$ cat src/rtl/stream_rr_merge_if.sv
// Handshake bundle for stream_rr_merge: start token, N input streams, merged output, completion token.
// The out0_src tag signal exists only when STREAM_MERGE_SRC_TAG_EN is defined.
interface stream_rr_merge_if #(
    parameter int N = 2,
    parameter int W = 64
);
    logic             inCtrl_valid;
    logic             inCtrl_ready;
    logic [N-1:0]     in_valid;
    logic [N-1:0]     in_ready;
    logic [N*W-1:0]   in_data_field0;
    logic [N-1:0]     in_data_field1;
    logic             out0_valid;
    logic             out0_ready;
    logic [W-1:0]     out0_data_field0;
    logic             out0_data_field1;
    logic             outCtrl_valid;
    logic             outCtrl_ready;
`ifdef STREAM_MERGE_SRC_TAG_EN
    logic [$clog2(N)-1:0] out0_src;

    modport slave (
        input  inCtrl_valid, in_valid, in_data_field0, in_data_field1, out0_ready, outCtrl_ready,
        output inCtrl_ready, in_ready, out0_valid, out0_data_field0, out0_data_field1, out0_src,
               outCtrl_valid
    );
    modport master (
        output inCtrl_valid, in_valid, in_data_field0, in_data_field1, out0_ready, outCtrl_ready,
        input  inCtrl_ready, in_ready, out0_valid, out0_data_field0, out0_data_field1, out0_src,
               outCtrl_valid
    );
`else
    modport slave (
        input  inCtrl_valid, in_valid, in_data_field0, in_data_field1, out0_ready, outCtrl_ready,
        output inCtrl_ready, in_ready, out0_valid, out0_data_field0, out0_data_field1, outCtrl_valid
    );
    modport master (
        output inCtrl_valid, in_valid, in_data_field0, in_data_field1, out0_ready, outCtrl_ready,
        input  inCtrl_ready, in_ready, out0_valid, out0_data_field0, out0_data_field1, outCtrl_valid
    );
`endif
endinterface

$ cat src/rtl/stream_rr_merge.sv
// Round-robin merge of N {data,eos} streams into one registered output, framed by start/completion tokens.
// Optional STREAM_MERGE_SRC_TAG_EN adds out0_src, the source index registered alongside each data token.
module stream_rr_merge #(
    parameter int N = 2,
    parameter int W = 64
) (
    input  logic             clock,
    input  logic             reset,
    stream_rr_merge_if.slave bus
);
    localparam int PW = $clog2(N);

    typedef enum logic [2:0] {
        ST_IDLE  = 3'd0,
        ST_RUN   = 3'd1,
        ST_FLUSH = 3'd2,
        ST_CTRL  = 3'd3,
        ST_DONE  = 3'd4
    } state_e;

    state_e        state_q, state_d;
    logic [PW-1:0] ptr_q, ptr_d;
    logic [N-1:0]  done_q, done_d;
    logic          ctrl_rdy_q, ctrl_rdy_d;
    logic          out_valid_q, out_valid_d;
    logic [W-1:0]  out_data_q, out_data_d;
    logic          out_eos_q, out_eos_d;
`ifdef STREAM_MERGE_SRC_TAG_EN
    logic [PW-1:0] src_q, src_d;
`endif

    logic          space_s;
    logic [N-1:0]  grant_s;
    logic [PW-1:0] gnt_idx_s;
    logic [PW-1:0] scan_s;
    logic          gnt_any_s;
    logic          gnt_eos_s;
    logic [W-1:0]  gnt_data_s;

    assign space_s = !out_valid_q || bus.out0_ready;

    // Scan upward from ptr_q; the first live (not done) valid input wins, only when the register can take it.
    always_comb begin
        grant_s    = '0;
        gnt_idx_s  = '0;
        scan_s     = '0;
        gnt_any_s  = 1'b0;
        gnt_data_s = '0;
        if (state_q == ST_RUN && space_s) begin
            for (int k = 0; k < N; k++) begin
                scan_s = PW'((int'(ptr_q) + k) % N);
                if (!gnt_any_s && bus.in_valid[scan_s] && !done_q[scan_s]) begin
                    gnt_any_s        = 1'b1;
                    gnt_idx_s        = scan_s;
                    grant_s[scan_s]  = 1'b1;
                end else begin
                    gnt_any_s = gnt_any_s;
                end
            end
        end else begin
            gnt_any_s = 1'b0;
        end
        for (int k = 0; k < N; k++) begin
            if (grant_s[k]) begin
                gnt_data_s = bus.in_data_field0[k*W +: W];
            end else begin
                gnt_data_s = gnt_data_s;
            end
        end
    end

    assign gnt_eos_s = |(grant_s & bus.in_data_field1);

    // Next state, pointer/done bookkeeping and output-register loads.
    always_comb begin
        state_d     = state_q;
        ptr_d       = ptr_q;
        done_d      = done_q;
        out_valid_d = out_valid_q && !bus.out0_ready;
        out_data_d  = out_data_q;
        out_eos_d   = out_eos_q;
`ifdef STREAM_MERGE_SRC_TAG_EN
        src_d       = src_q;
`endif
        case (state_q)
            ST_IDLE: begin
                if (bus.inCtrl_valid && ctrl_rdy_q) begin
                    state_d = ST_RUN;
                end else begin
                    state_d = ST_IDLE;
                end
            end
            ST_RUN: begin
                if (gnt_any_s) begin
                    ptr_d = (gnt_idx_s == PW'(N - 1)) ? '0 : gnt_idx_s + 1'b1;
                    if (gnt_eos_s) begin
                        done_d = done_q | grant_s;
                    end else begin
                        out_valid_d = 1'b1;
                        out_data_d  = gnt_data_s;
                        out_eos_d   = 1'b0;
`ifdef STREAM_MERGE_SRC_TAG_EN
                        src_d       = gnt_idx_s;
`endif
                    end
                end else begin
                    ptr_d = ptr_q;
                end
                if (&done_d) begin
                    state_d = ST_FLUSH;
                end else begin
                    state_d = ST_RUN;
                end
            end
            ST_FLUSH: begin
                // Once the EOS sits in the register, wait for it to drain; before that, load it on any space.
                if (out_valid_q && out_eos_q) begin
                    if (bus.out0_ready) begin
                        state_d = ST_CTRL;
                    end else begin
                        state_d = ST_FLUSH;
                    end
                end else if (space_s) begin
                    out_valid_d = 1'b1;
                    out_data_d  = '0;
                    out_eos_d   = 1'b1;
`ifdef STREAM_MERGE_SRC_TAG_EN
                    src_d       = '0;
`endif
                end else begin
                    state_d = ST_FLUSH;
                end
            end
            ST_CTRL: begin
                if (bus.outCtrl_ready) begin
                    state_d = ST_DONE;
                end else begin
                    state_d = ST_CTRL;
                end
            end
            ST_DONE: begin
                state_d = ST_DONE;
            end
            default: begin
                state_d     = ST_IDLE;
                out_valid_d = 1'b0;
            end
        endcase
        ctrl_rdy_d = (state_d == ST_IDLE);
    end

    // State and output registers; reset discards any held token.
    always_ff @(posedge clock) begin
        if (reset) begin
            state_q     <= ST_IDLE;
            ptr_q       <= '0;
            done_q      <= '0;
            ctrl_rdy_q  <= 1'b0;
            out_valid_q <= 1'b0;
            out_data_q  <= '0;
            out_eos_q   <= 1'b0;
`ifdef STREAM_MERGE_SRC_TAG_EN
            src_q       <= '0;
`endif
        end else begin
            state_q     <= state_d;
            ptr_q       <= ptr_d;
            done_q      <= done_d;
            ctrl_rdy_q  <= ctrl_rdy_d;
            out_valid_q <= out_valid_d;
            out_data_q  <= out_data_d;
            out_eos_q   <= out_eos_d;
`ifdef STREAM_MERGE_SRC_TAG_EN
            src_q       <= src_d;
`endif
        end
    end

    assign bus.inCtrl_ready     = ctrl_rdy_q;
    assign bus.in_ready         = grant_s;
    assign bus.out0_valid       = out_valid_q;
    assign bus.out0_data_field0 = out_data_q;
    assign bus.out0_data_field1 = out_eos_q;
    assign bus.outCtrl_valid    = (state_q == ST_CTRL);
`ifdef STREAM_MERGE_SRC_TAG_EN
    assign bus.out0_src         = src_q;
`endif

endmodule

$ cat src/flat_wrapper.sv
// flat-port wrapper written by rule: the top's interface ports become plain ports
module stream_rr_merge_flat 
#(
    parameter int N = 2,
    parameter int W = 64
)
  (clock, reset, bus_inCtrl_valid, bus_in_valid, bus_in_data_field0, bus_in_data_field1, bus_out0_ready, bus_outCtrl_ready, bus_inCtrl_ready, bus_in_ready, bus_out0_valid, bus_out0_data_field0, bus_out0_data_field1, bus_outCtrl_valid);
  stream_rr_merge_if #(.N(N), .W(W)) bus_i ();
  input  logic clock;
  input  logic reset;
  input wire logic [$bits(bus_i.inCtrl_valid)-1:0] bus_inCtrl_valid;
  input wire logic [$bits(bus_i.in_valid)-1:0] bus_in_valid;
  input wire logic [$bits(bus_i.in_data_field0)-1:0] bus_in_data_field0;
  input wire logic [$bits(bus_i.in_data_field1)-1:0] bus_in_data_field1;
  input wire logic [$bits(bus_i.out0_ready)-1:0] bus_out0_ready;
  input wire logic [$bits(bus_i.outCtrl_ready)-1:0] bus_outCtrl_ready;
  output wire logic [$bits(bus_i.inCtrl_ready)-1:0] bus_inCtrl_ready;
  output wire logic [$bits(bus_i.in_ready)-1:0] bus_in_ready;
  output wire logic [$bits(bus_i.out0_valid)-1:0] bus_out0_valid;
  output wire logic [$bits(bus_i.out0_data_field0)-1:0] bus_out0_data_field0;
  output wire logic [$bits(bus_i.out0_data_field1)-1:0] bus_out0_data_field1;
  output wire logic [$bits(bus_i.outCtrl_valid)-1:0] bus_outCtrl_valid;
  assign bus_i.inCtrl_valid = bus_inCtrl_valid;
  assign bus_i.in_valid = bus_in_valid;
  assign bus_i.in_data_field0 = bus_in_data_field0;
  assign bus_i.in_data_field1 = bus_in_data_field1;
  assign bus_i.out0_ready = bus_out0_ready;
  assign bus_i.outCtrl_ready = bus_outCtrl_ready;
  assign bus_inCtrl_ready = bus_i.inCtrl_ready;
  assign bus_in_ready = bus_i.in_ready;
  assign bus_out0_valid = bus_i.out0_valid;
  assign bus_out0_data_field0 = bus_i.out0_data_field0;
  assign bus_out0_data_field1 = bus_i.out0_data_field1;
  assign bus_outCtrl_valid = bus_i.outCtrl_valid;
  stream_rr_merge #(.N(N), .W(W)) u_core (.clock(clock), .reset(reset), .bus(bus_i));
endmodule
$ cat config.mk
export PLATFORM = ihp-sg13g2
export DESIGN_NAME = stream_rr_merge_flat
export DESIGN_NICKNAME = d
export VERILOG_FILES = /design/src/rtl/stream_rr_merge_if.sv /design/src/rtl/stream_rr_merge.sv /design/src/flat_wrapper.sv
export SDC_FILE = /design/constraint.sdc
export NUM_CORES = 1
export LEC_CHECK = 0
export ABC_AREA = 1
export BUFFER_PORTS_ARGS = -buffer_cell sg13g2_buf_2
export CORE_MARGIN = 22
export CORE_UTILIZATION = 48
export DETAILED_ROUTE_END_ITERATION = 6
export GPL_TIMING_DRIVEN = 0
export PLACE_DENSITY = 0.89
export SLEW_MARGIN = 25
export SYNTH_ARGS = -nofsm -noshare
export SYNTH_HDL_FRONTEND = slang
export SYNTH_SLANG_ARGS = --single-unit
$ cat constraint.sdc
create_clock -name clock -period 1.4 [get_ports clock]
set_input_delay 0.28 -clock clock [delete_from_list [all_inputs] [get_ports clock]]
set_output_delay 0.28 -clock clock [all_outputs]
set_load 0.05 [all_outputs]
==> results of run 1 <==
[worst max-delay path, cell delays in order, from the launching register on]
cell and delay, ns:
dfrbpq_2 0.21, buf_1 0.10, nor3_2 0.16, nand2_2 0.10
nand2_1 0.05, nor2b_2 0.17, buf_8 0.12, buf_16 0.09
buf_8 0.08, buf_8 0.07, o21ai_1 0.07, nor2b_1 0.09
[cells by family (layout without fill, tap and decap cells)]
kind of cell | Yosys count | in the layout
other | 1 | 73
AO/OA/AOI/OAI | 143 | 143
flip-flops | 73 | 73
AND/OR/NAND/NOR | 167 | 167
buffers and inverters | 47 | 345
[stage by stage]
step                      hold WS (ns)  instances
after CTS                        0.127        785
after detailed placement         0.318        740
after floorplan                  0.294        503
after global routing             0.135        801
final                            0.146        801
after global placement           0.317        709
[flip-flops by register name, summed over array words and instances (netlist names)]
name,cells
u_core.state_q,3
u_core.done_q,2
u_core.bus.inCtrl_ready,1
u_core.bus.out0_valid,1
u_core.ptr_q,1
u_core.bus.out0_data_field1,1
u_core.bus.out0_data_field0,64
[Yosys cell counts]
| cell | count |
|---|---|
| nand2_1 | 79 |
| dfrbpq_1 | 73 |
| o21ai_1 | 67 |
| a22oi_1 | 65 |
| nor2b_1 | 65 |
| buf_1 | 19 |
| buf_8 | 13 |
| inv_1 | 12 |
| a21oi_1 | 10 |
| nand3_1 | 6 |
| nor2_1 | 6 |
| and2_1 | 3 |
| buf_2 | 2 |
| nand2_2 | 2 |
| nor2b_2 | 2 |
| nor3_2 | 2 |
| a221oi_1 | 1 |
| and3_1 | 1 |
| buf_4 | 1 |
| nor2_2 | 1 |
| tiehi | 1 |
[path summary, 6_finish.rpt]
path,startpoint,to,cells past startpoint
worst max-delay path,u_core.state_q[0],u_core.bus.out0_data_field0[58],11
worst min-delay path,reset,u_core.bus.out0_data_field1,2
worst max register to register,u_core.state_q[0],u_core.bus.out0_data_field0[58],11
worst min register to register,u_core.done_q[1],u_core.done_q[1],2
[metal layers]
metal	share of wire (%)	GRT usage [%]
Metal4	7.7	0.604
Metal3	38	15.1
Metal2	54	29.9
Metal5	0	0
[where the power goes]
group,internal (uW),switching [uW],total (uW)
Clock,875,591,1470
Sequential,3010,54.7,3060
Combinational,555,604,1160
Total,4440,1250,5690
[area by class of cell]
| type | count | area, um^2 | area share [%] |
|---|---|---|---|
| Timing Repair Buffer | 275 | 3170 | 27.6 |
| Multi-Input combinational cell | 310 | 2950 | 25.7 |
| Sequential cell | 73 | 3580 | 31.2 |
| Inverter | 12 | 79.8 | 0.695 |
| Clock buffer | 17 | 392 | 3.41 |
| Buffer | 34 | 749 | 6.52 |
| Tie cell | 73 | 530 | 4.61 |
| Clock inverter | 7 | 38.1 | 0.332 |
[timing repair]
item,4_1_cts,5_1_grt
setup buffers,22,21
resized for setup,78,98
pin swaps,11,19
setup endpoints to repair,65,70
==> impl_metrics.yaml, run 1 <==
route:
  first_iter_violations: 339
  firstDrtPassIters: 4
  drt-total-wl_um: 23700
  drt.antenna.violating_nets: 0
  metal4_length_um: 1830
  drc: 0
  wl_per_cell_um: 29.6
  vias_per_cell: 5.69
  wl_metal3_um: 9030
  routed-via-count: 4556
  wl_metal2_um: 12900
setup_path:
  worstSetupEndpointType: "flip-flop"
  worst-setup-path-type: "reg2reg"
  ff2ff_setup_slack_ns: -0.05
  cp.arrival_ns: 1.64
  required_ns: 1.59
  cp-start-kind: "flip-flop"
  worstPathMaxFanout: 8
timing:
  worst_slack_ns: -0.0484
  drv_fanout: 1
  tns_ns: -0.335
  fin_crit_sh_pct: 103
  rsz0062_at_grt: "yes"
  worst_pin_slew_ns: 0.231
  setup_violations: 25
  post-route-min-period_ns: 1.45
  finalMaxSlewViolations: 0
  hold_viol_final: 0
  skew_ns: 0.00452
  fmax_mhz: 690
  max_slew_margin_pct: 90.8
synth:
  synth.distinct_cells: 21
  synth_area_um2: 6940
  synth-simple-area-share_pct: 20.1
  yosysSeqAreaShare_pct: 51.6
  synth_compound_area_share_pct: 20.4
  ys_seq_elements: 73
  syn_avg_cell_area_um2: 16.1
  synth_mux_area_share_pct: 0
  synth_area_leaders: "dfrbpq_1 (52%), a22oi_1 (10%), o21ai_1 (8.8%)"
  netlist_instances: 431
  ys.warnings.count: 1
  yosys.area_share.xor_xnor_pct: 0
  yosys.area.top_type: "dfrbpq_1"
  synth_top_cell_area_share_pct: 51.6
  synth_comb_area_leader: "compound AO/OA/AOI/OAI gates"
clocking:
  ctsHoldBuffers: 0
  clock-sinks: 73
  cts_buffers: 17
  cts.path.max_buffers: 2
  root_buffer: "buf_4"
  cts_tree: "built"
  clk_latency_ns: 0.33
  path_clk_slew_ns: 0.03
  cts_htree_levels: 4
die:
  rows: 31
  die_x_um: 164
  io_pins: 207
  taps: 0
  dieArea_um2: 27000
  core_area_um2: 14100
  start_util_pct: 49.3
  die_y_um: 164
placement:
  dpl-instance-area_um2: 9550
  place_congestion: 0.601
  io_buffers: 206
  pre_cts_slack_ns: -0.539
  dp_hpwl_um: 17200
grt:
  grt_max_degree: 17
  antenna_found_initial: 0
  grt_use_total_pct: 10.9
  grt_pass1_wl_um: 32200
  grt_pass1_vias: 4452
  overflow: 0
final_layout:
  final_cell_area_um2: 11500
  final_util_pct: 81.7
  fill_cells: 501
  final_common_cell: "buf_2"
  antenna_cells: 0
  final_cell_mix: "buf_2 (212), tiehi (73), dfrbpq_1 (70)"
  syn2layout_area_growth_pct: 65.6
  drive_above_1_share_pct: 41.6
  layout.nets: 933
job:
  drv_cap: 0
outcome:
  violations: "max-fanout violations, negative setup slack"
  run_status: "finished with violations"
pwr:
  leakage_uw: 0.287
  p_per_area_nw_per_um2: 495
  peakVddDrop_uv: 9560
  p_total_uw: 5690
worst_hold_path:
  hold_class: "in2reg"
Note: power is estimated with default switching activity, not from simulation.
==> inputs of run 2 (changes only) <==
--- a/config.mk
+++ b/config.mk
@@ -5,13 +5,12 @@
 export SDC_FILE = /design/constraint.sdc
 export NUM_CORES = 1
 export LEC_CHECK = 0
-export ABC_AREA = 1
 export BUFFER_PORTS_ARGS = -buffer_cell sg13g2_buf_2
 export CORE_MARGIN = 22
-export CORE_UTILIZATION = 48
+export CORE_UTILIZATION = 50
 export DETAILED_ROUTE_END_ITERATION = 6
 export GPL_TIMING_DRIVEN = 0
-export PLACE_DENSITY = 0.89
+export PLACE_DENSITY = 0.9
 export SLEW_MARGIN = 25
 export SYNTH_ARGS = -nofsm -noshare
 export SYNTH_HDL_FRONTEND = slang
==> impl_metrics.yaml, run 2 <==
synth:
  syn_avg_cell_area_um2: 17.6
  netlist_instances: 436
  yosysSeqAreaShare_pct: 46.6
  synth_area_um2: 7680
  ys.warnings.count: 1
  synth.distinct_cells: 28
  yosys_most_used_dff: "dfrbpq_1"
  yosys.area.top_type: "dfrbpq_1"
  yosysMostFrequentCell: "dfrbpq_1"
  ys_seq_elements: 73
  ys_top_cells_by_count: "dfrbpq_1 (73), nor2_1 (70), nor2b_1 (70)"
  synth_area_leaders: "dfrbpq_1 (47%), mux2_1 (14%), a22oi_1 (9.3%)"
  synth_top_cell_area_share_pct: 46.6
die:
  io_pins: 207
  die_x_um: 168
  start_util_pct: 51.4
  rows: 32
  dieArea_um2: 28200
  die_y_um: 168
  taps: 0
  core_area_um2: 14900
grt:
  grt_pass1_wl_um: 33800
  grt_use_total_pct: 10.8
  grt_pass1_vias: 4541
  grt_max_degree: 17
  overflow: 0
  antenna_found_initial: 0
route:
  drt-total-wl_um: 23700
  wl_metal3_um: 9950
  firstDrtPassIters: 4
  first_iter_violations: 283
  metal4_length_um: 1430
  wl_metal2_um: 12300
  drc: 0
  routed-via-count: 4576
  vias_per_cell: 5.66
  wl_per_cell_um: 29.3
  drt.antenna.violating_nets: 0
timing:
  fin_crit_sh_pct: 104
  worst_slack_ns: -0.0575
  fmax_mhz: 686
  hold_viol_final: 0
  setup_violations: 56
  post-route-min-period_ns: 1.46
  finalMaxSlewViolations: 0
  skew_ns: 0.00509
  drv_fanout: 1
  max_slew_margin_pct: 91.3
  rsz0062_at_grt: "yes"
  worst_pin_slew_ns: 0.219
worst_hold_path:
  min_from: "bus_out0_ready"
  min_path_cells: 4
  hold_class: "in2reg"
  hold_end: "u_core.bus.out0_valid"
clocking:
  clk_latency_ns: 0.34
  cts_tree: "built"
  clock-sinks: 73
  root_buffer: "buf_4"
  ctsHoldBuffers: 0
  cts_buffers: 17
  cts_htree_levels: 4
  path_clk_slew_ns: 0.03
  cts.path.max_buffers: 2
placement:
  pre_cts_slack_ns: -0.810
  dp_hpwl_um: 18000
  dp_cells: 748
  io_buffers: 205
  place_congestion: 0.627
setup_path:
  reg2reg_from: "u_core.state_q[1]"
  r2r_end: "u_core.bus.out0_data_field0[54]"
  rr_worst_depth: 10
  worstSetupEndpointType: "output pin"
  cp-start-kind: "flip-flop"
  worstPathMaxFanout: 5
  ff2ff_setup_slack_ns: -0.05
  cp.arrival_ns: 1.18
  required_ns: 1.12
  worst-setup-path-type: "reg2out"
final_layout:
  final_common_cell: "buf_2"
  final_cell_mix: "buf_2 (224), tiehi (73), dfrbpq_1 (69)"
  fill_cells: 590
  post_layout_nonfiller_instances: 808
  largest_reg_flops: 64
  antenna_cells: 0
  multi_input_comb_area_um2: 3540
  regArea_um2: 3580
  syn2layout_area_growth_pct: 50.7
  layout.nets: 940
  drive_above_1_share_pct: 36.4
pwr:
  peakVddDrop_uv: 20600
  p_total_uw: 5150
  leakage_uw: 0.315
  p_per_area_nw_per_um2: 445
outcome:
  violations: "max-fanout violations, negative setup slack"
  run_status: "finished with violations"
job:
  drv_cap: 0
## run 2: logic make-up (layout without fill, tap and decap cells)
| group | Yosys count | count (layout) | synth area share [%] |
|---|---|---|---|
| flip-flops | 73 | 73 | 46.6 |
| other | 1 | 73 | 0.0946 |
| AO/OA/AOI/OAI | 83 | 83 | 11.6 |
| AND/OR/NAND/NOR | 168 | 168 | 18.5 |
| multiplexers | 65 | 65 | 15.5 |
| buffers and inverters | 46 | 346 | 7.71 |
## run 2: area by class of cell
type	count	share of cell area, %
clock inverter	7	0.329
buffer	40	5.79
sequential	73	31.0
timing repair buffer	276	24.0
clock buffer	17	3.39
tie	73	4.58
inverter	6	0.282
multi-input combinational	316	30.6
## run 2: report_power, final
| group | total, uW | switching (uW) | internal [uW] |
|---|---|---|---|
| Combinational | 827 | 373 | 454 |
| Clock | 1460 | 584 | 876 |
| Sequential | 2860 | 9.25 | 2850 |
| Total | 5150 | 967 | 4180 |
## run 2: what timing repair did
action,in CTS,in global routing
endpoints found under the setup margin,65,66
pin swaps,4,6
setup buffers,23,19
resized for setup,63,44
## run 2: metrics by stage
| step | TNS [ns] | util, % | hold WS [ns] | cell area [um^2] |
|---|---|---|---|---|
| 2_1_floorplan | 0 | - | 0.289 | 8200 |
| 3_3_place_gp | -6.34 | 67.4 | 0.309 | 10100 |
| 3_5_place_dp | -41.09 | 69.1 | 0.323 | 10300 |
| 4_1_cts | -1.10 | 76.1 | 0.195 | 11400 |
| 5_1_grt | -5.59 | 77.5 | 0.220 | 11600 |
| 6_report | -1.79 | 77.5 | 0.214 | 11600 |
## run 2: worst max path at each step
| stage | startpoint | to | slack (ns) | cells past startpoint |
|---|---|---|---|---|
| 5_1_grt | u_core.done_q[0] | u_core.bus.out0_data_field0[34] | -0.11 | 11 |
| 6_report | u_core.state_q[1] | bus_in_ready[0] | -0.06 | 5 |
| 3_5_place_dp | bus_out0_ready | u_core.bus.out0_data_field0[32] | -0.81 | 11 |
| 3_3_place_gp | bus_in_valid[0] | bus_in_ready[1] | -0.29 | 7 |
| 2_1_floorplan | u_core.bus.out0_valid | u_core.bus.out0_data_field0[0] | 0.05 | 8 |
| 4_1_cts | u_core.done_q[0] | bus_in_ready[0] | -0.14 | 8 |
## run 2: per-layer routing
| metal | GRT usage [%] | up-vias | part of all wire [%] |
|---|---|---|---|
| Metal5 | 0 | - | 0 |
| Metal4 | 1.20 | 0 | 6.0 |
| Metal3 | 16.1 | 213 | 42 |
| Metal2 | 27.6 | 2110 | 52 |
| Metal1 | - | 2253 | - |
## run 2: critical path: stages, from the launching register on
cell and delay (ns):
dfrbpq_2 0.20, nand2b_2 0.15, nor3_2 0.14, buf_2 0.14, and2_1 0.11, buf_8 0.09
==> inputs of run 3 (changes only) <==
--- a/config.mk
+++ b/config.mk
@@ -15,3 +15,4 @@
 export SYNTH_ARGS = -nofsm -noshare
 export SYNTH_HDL_FRONTEND = slang
 export SYNTH_SLANG_ARGS = --single-unit
+export TNS_END_PERCENT = 50
==> impl_metrics.yaml, run 3 (synthesized netlist as in run 2, its figures left out) <==
worst_hold_path:
  min_from: "bus_out0_ready"
  hold_end: "u_core.bus.out0_valid"
  hold_class: "in2reg"
  min_path_cells: 4
setup_path:
  critPathBufInv: 6
  crit_path_top_delay_cell: "dfrbpq_2"
  crit_chain: "nand2b_2 -> a21oi_2 -> buf_2 -> nand3_1 -> nand4_1 -> buf_4 -> buf_16 -> buf_16 -> buf_16 -> buf_1 -> mux2_1"
  critPathTopFamily: "buffers and inverters"
  worstSetupEndpointType: "flip-flop"
  ff2ff_setup_slack_ns: -0.09
  slowest_delay_ns: 0.20
  crit_top_cell: "buf_16"
  cp-start-kind: "flip-flop"
  rr_worst_depth: 11
  worst-setup-path-type: "reg2reg"
  required_ns: 1.62
  r2r_end: "u_core.bus.out0_data_field0[55]"
  reg2reg_from: "u_core.done_q[1]"
  worstPathMaxFanout: 8
  cp.arrival_ns: 1.70
route:
  drt-total-wl_um: 23500
  vias_per_cell: 5.64
  first_iter_violations: 327
  wl_per_cell_um: 29.2
  wl_metal2_um: 12300
  drt.antenna.violating_nets: 0
  metal4_length_um: 1420
  drc: 0
  firstDrtPassIters: 4
  wl_metal3_um: 9780
  routed-via-count: 4539
clocking:
  ctsHoldBuffers: 0
  root_buffer: "buf_4"
  clock-sinks: 73
  path_clk_slew_ns: 0.03
  cts_buffers: 17
  cts_tree: "built"
  cts_htree_levels: 4
  cts.path.max_buffers: 2
  clk_latency_ns: 0.34
grt:
  grt_use_total_pct: 10.8
  antenna_found_initial: 0
  overflow: 0
  grt_max_degree: 17
  grt_pass1_vias: 4541
  grt_pass1_wl_um: 33800
final_layout:
  largest_reg_flops: 64
  layout.nets: 937
  fill_cells: 595
  regArea_um2: 3580
  drive_above_1_share_pct: 35.9
  syn2layout_area_growth_pct: 49.7
  multi_input_comb_area_um2: 3540
  antenna_cells: 0
  final_common_cell: "buf_2"
  final_cell_mix: "buf_2 (222), tiehi (73), dfrbpq_1 (69)"
die:
  io_pins: 207
  dieArea_um2: 28200
  die_x_um: 168
  rows: 32
  die_y_um: 168
  taps: 0
  core_area_um2: 14900
  start_util_pct: 51.4
placement:
  pre_cts_slack_ns: -0.810
  place_congestion: 0.627
  io_buffers: 205
  dp_hpwl_um: 18000
timing:
  post-route-min-period_ns: 1.49
  worst_slack_ns: -0.0864
  finalMaxSlewViolations: 0
  hold_viol_final: 0
  rsz0062_at_grt: "yes"
  drv_fanout: 1
  worst_pin_slew_ns: 0.222
  max_slew_margin_pct: 91.1
  fin_crit_sh_pct: 106
  skew_ns: 0.00600
  fmax_mhz: 673
  setup_violations: 58
outcome:
  violations: "max-fanout violations, negative setup slack"
  run_status: "finished with violations"
job:
  drv_cap: 0
pwr:
  p_total_uw: 5140
  leakage_uw: 0.318
  p_per_area_nw_per_um2: 447
  peakVddDrop_uv: 6820
-- run 3: cell types whose count changed in the layout (fill, tap and decap cells not counted), sizes merged --
cell  before  now
buf      333  330
-- run 3: what timing repair did --
| item | CTS | global route |
|---|---|---|
| gates cloned | 0 | 0 |
| endpoints found under the hold margin | 0 | 0 |
| setup buffers | 23 | 16 |
| pin swaps | 4 | 5 |
| setup endpoints to repair | 65 | 66 |
| gates resized for setup | 63 | 36 |
-- run 3: area by class of cell --
class	count	area share, %
clock inverters	7	0.331
plain buffers	40	5.81
multi-input cells	316	30.8
flip-flops and latches	73	31.2
tie cells	73	4.61
repair buffers	273	23.6
inverters	6	0.284
clock buffers	17	3.41
-- run 3: metrics by stage --
stage,hold WS (ns),utilization [%],cells,cell area [um^2],setup TNS (ns)
finish,0.214,77.0,805,11500,-3.27
detailed placement,0.323,69.1,748,10300,-41.09
CTS,0.195,76.1,793,11400,-1.10
global placement,0.309,67.4,713,10100,-6.34
floorplan,0.289,-,508,8200,0
global route,0.218,77.0,805,11500,-6.08
-- run 3: worst min-delay path: stages --
cell and delay [ns]:
buf_2 0.07, nor2b_2 0.05, a21oi_1 0.05, a221oi_1 0.06
-- run 3: worst max path at each step --
stage	startpoint	end	depth (start not counted)
final	u_core.done_q[1]	u_core.bus.out0_data_field0[55]	11
after global routing	u_core.done_q[0]	u_core.bus.out0_data_field0[34]	11
after CTS	u_core.done_q[0]	bus_in_ready[0]	8
after detailed placement	bus_out0_ready	u_core.bus.out0_data_field0[32]	11
after global placement	bus_in_valid[0]	bus_in_ready[1]	7
after floorplan	u_core.bus.out0_valid	u_core.bus.out0_data_field0[0]	8
-- run 3: metal layers --
metal	up-vias	share of wire, %	GRT usage (%)
Metal3	197	42	16.1
Metal1	2250	-	-
Metal5	-	0.034	0
Metal4	2	6.0	1.20
Metal2	2090	52	27.6
-- run 3: where the power goes --
part	switching [uW]	internal, uW	total (uW)
Sequential	9.42	2850	2860
Combinational	369	440	809
Clock	587	876	1460
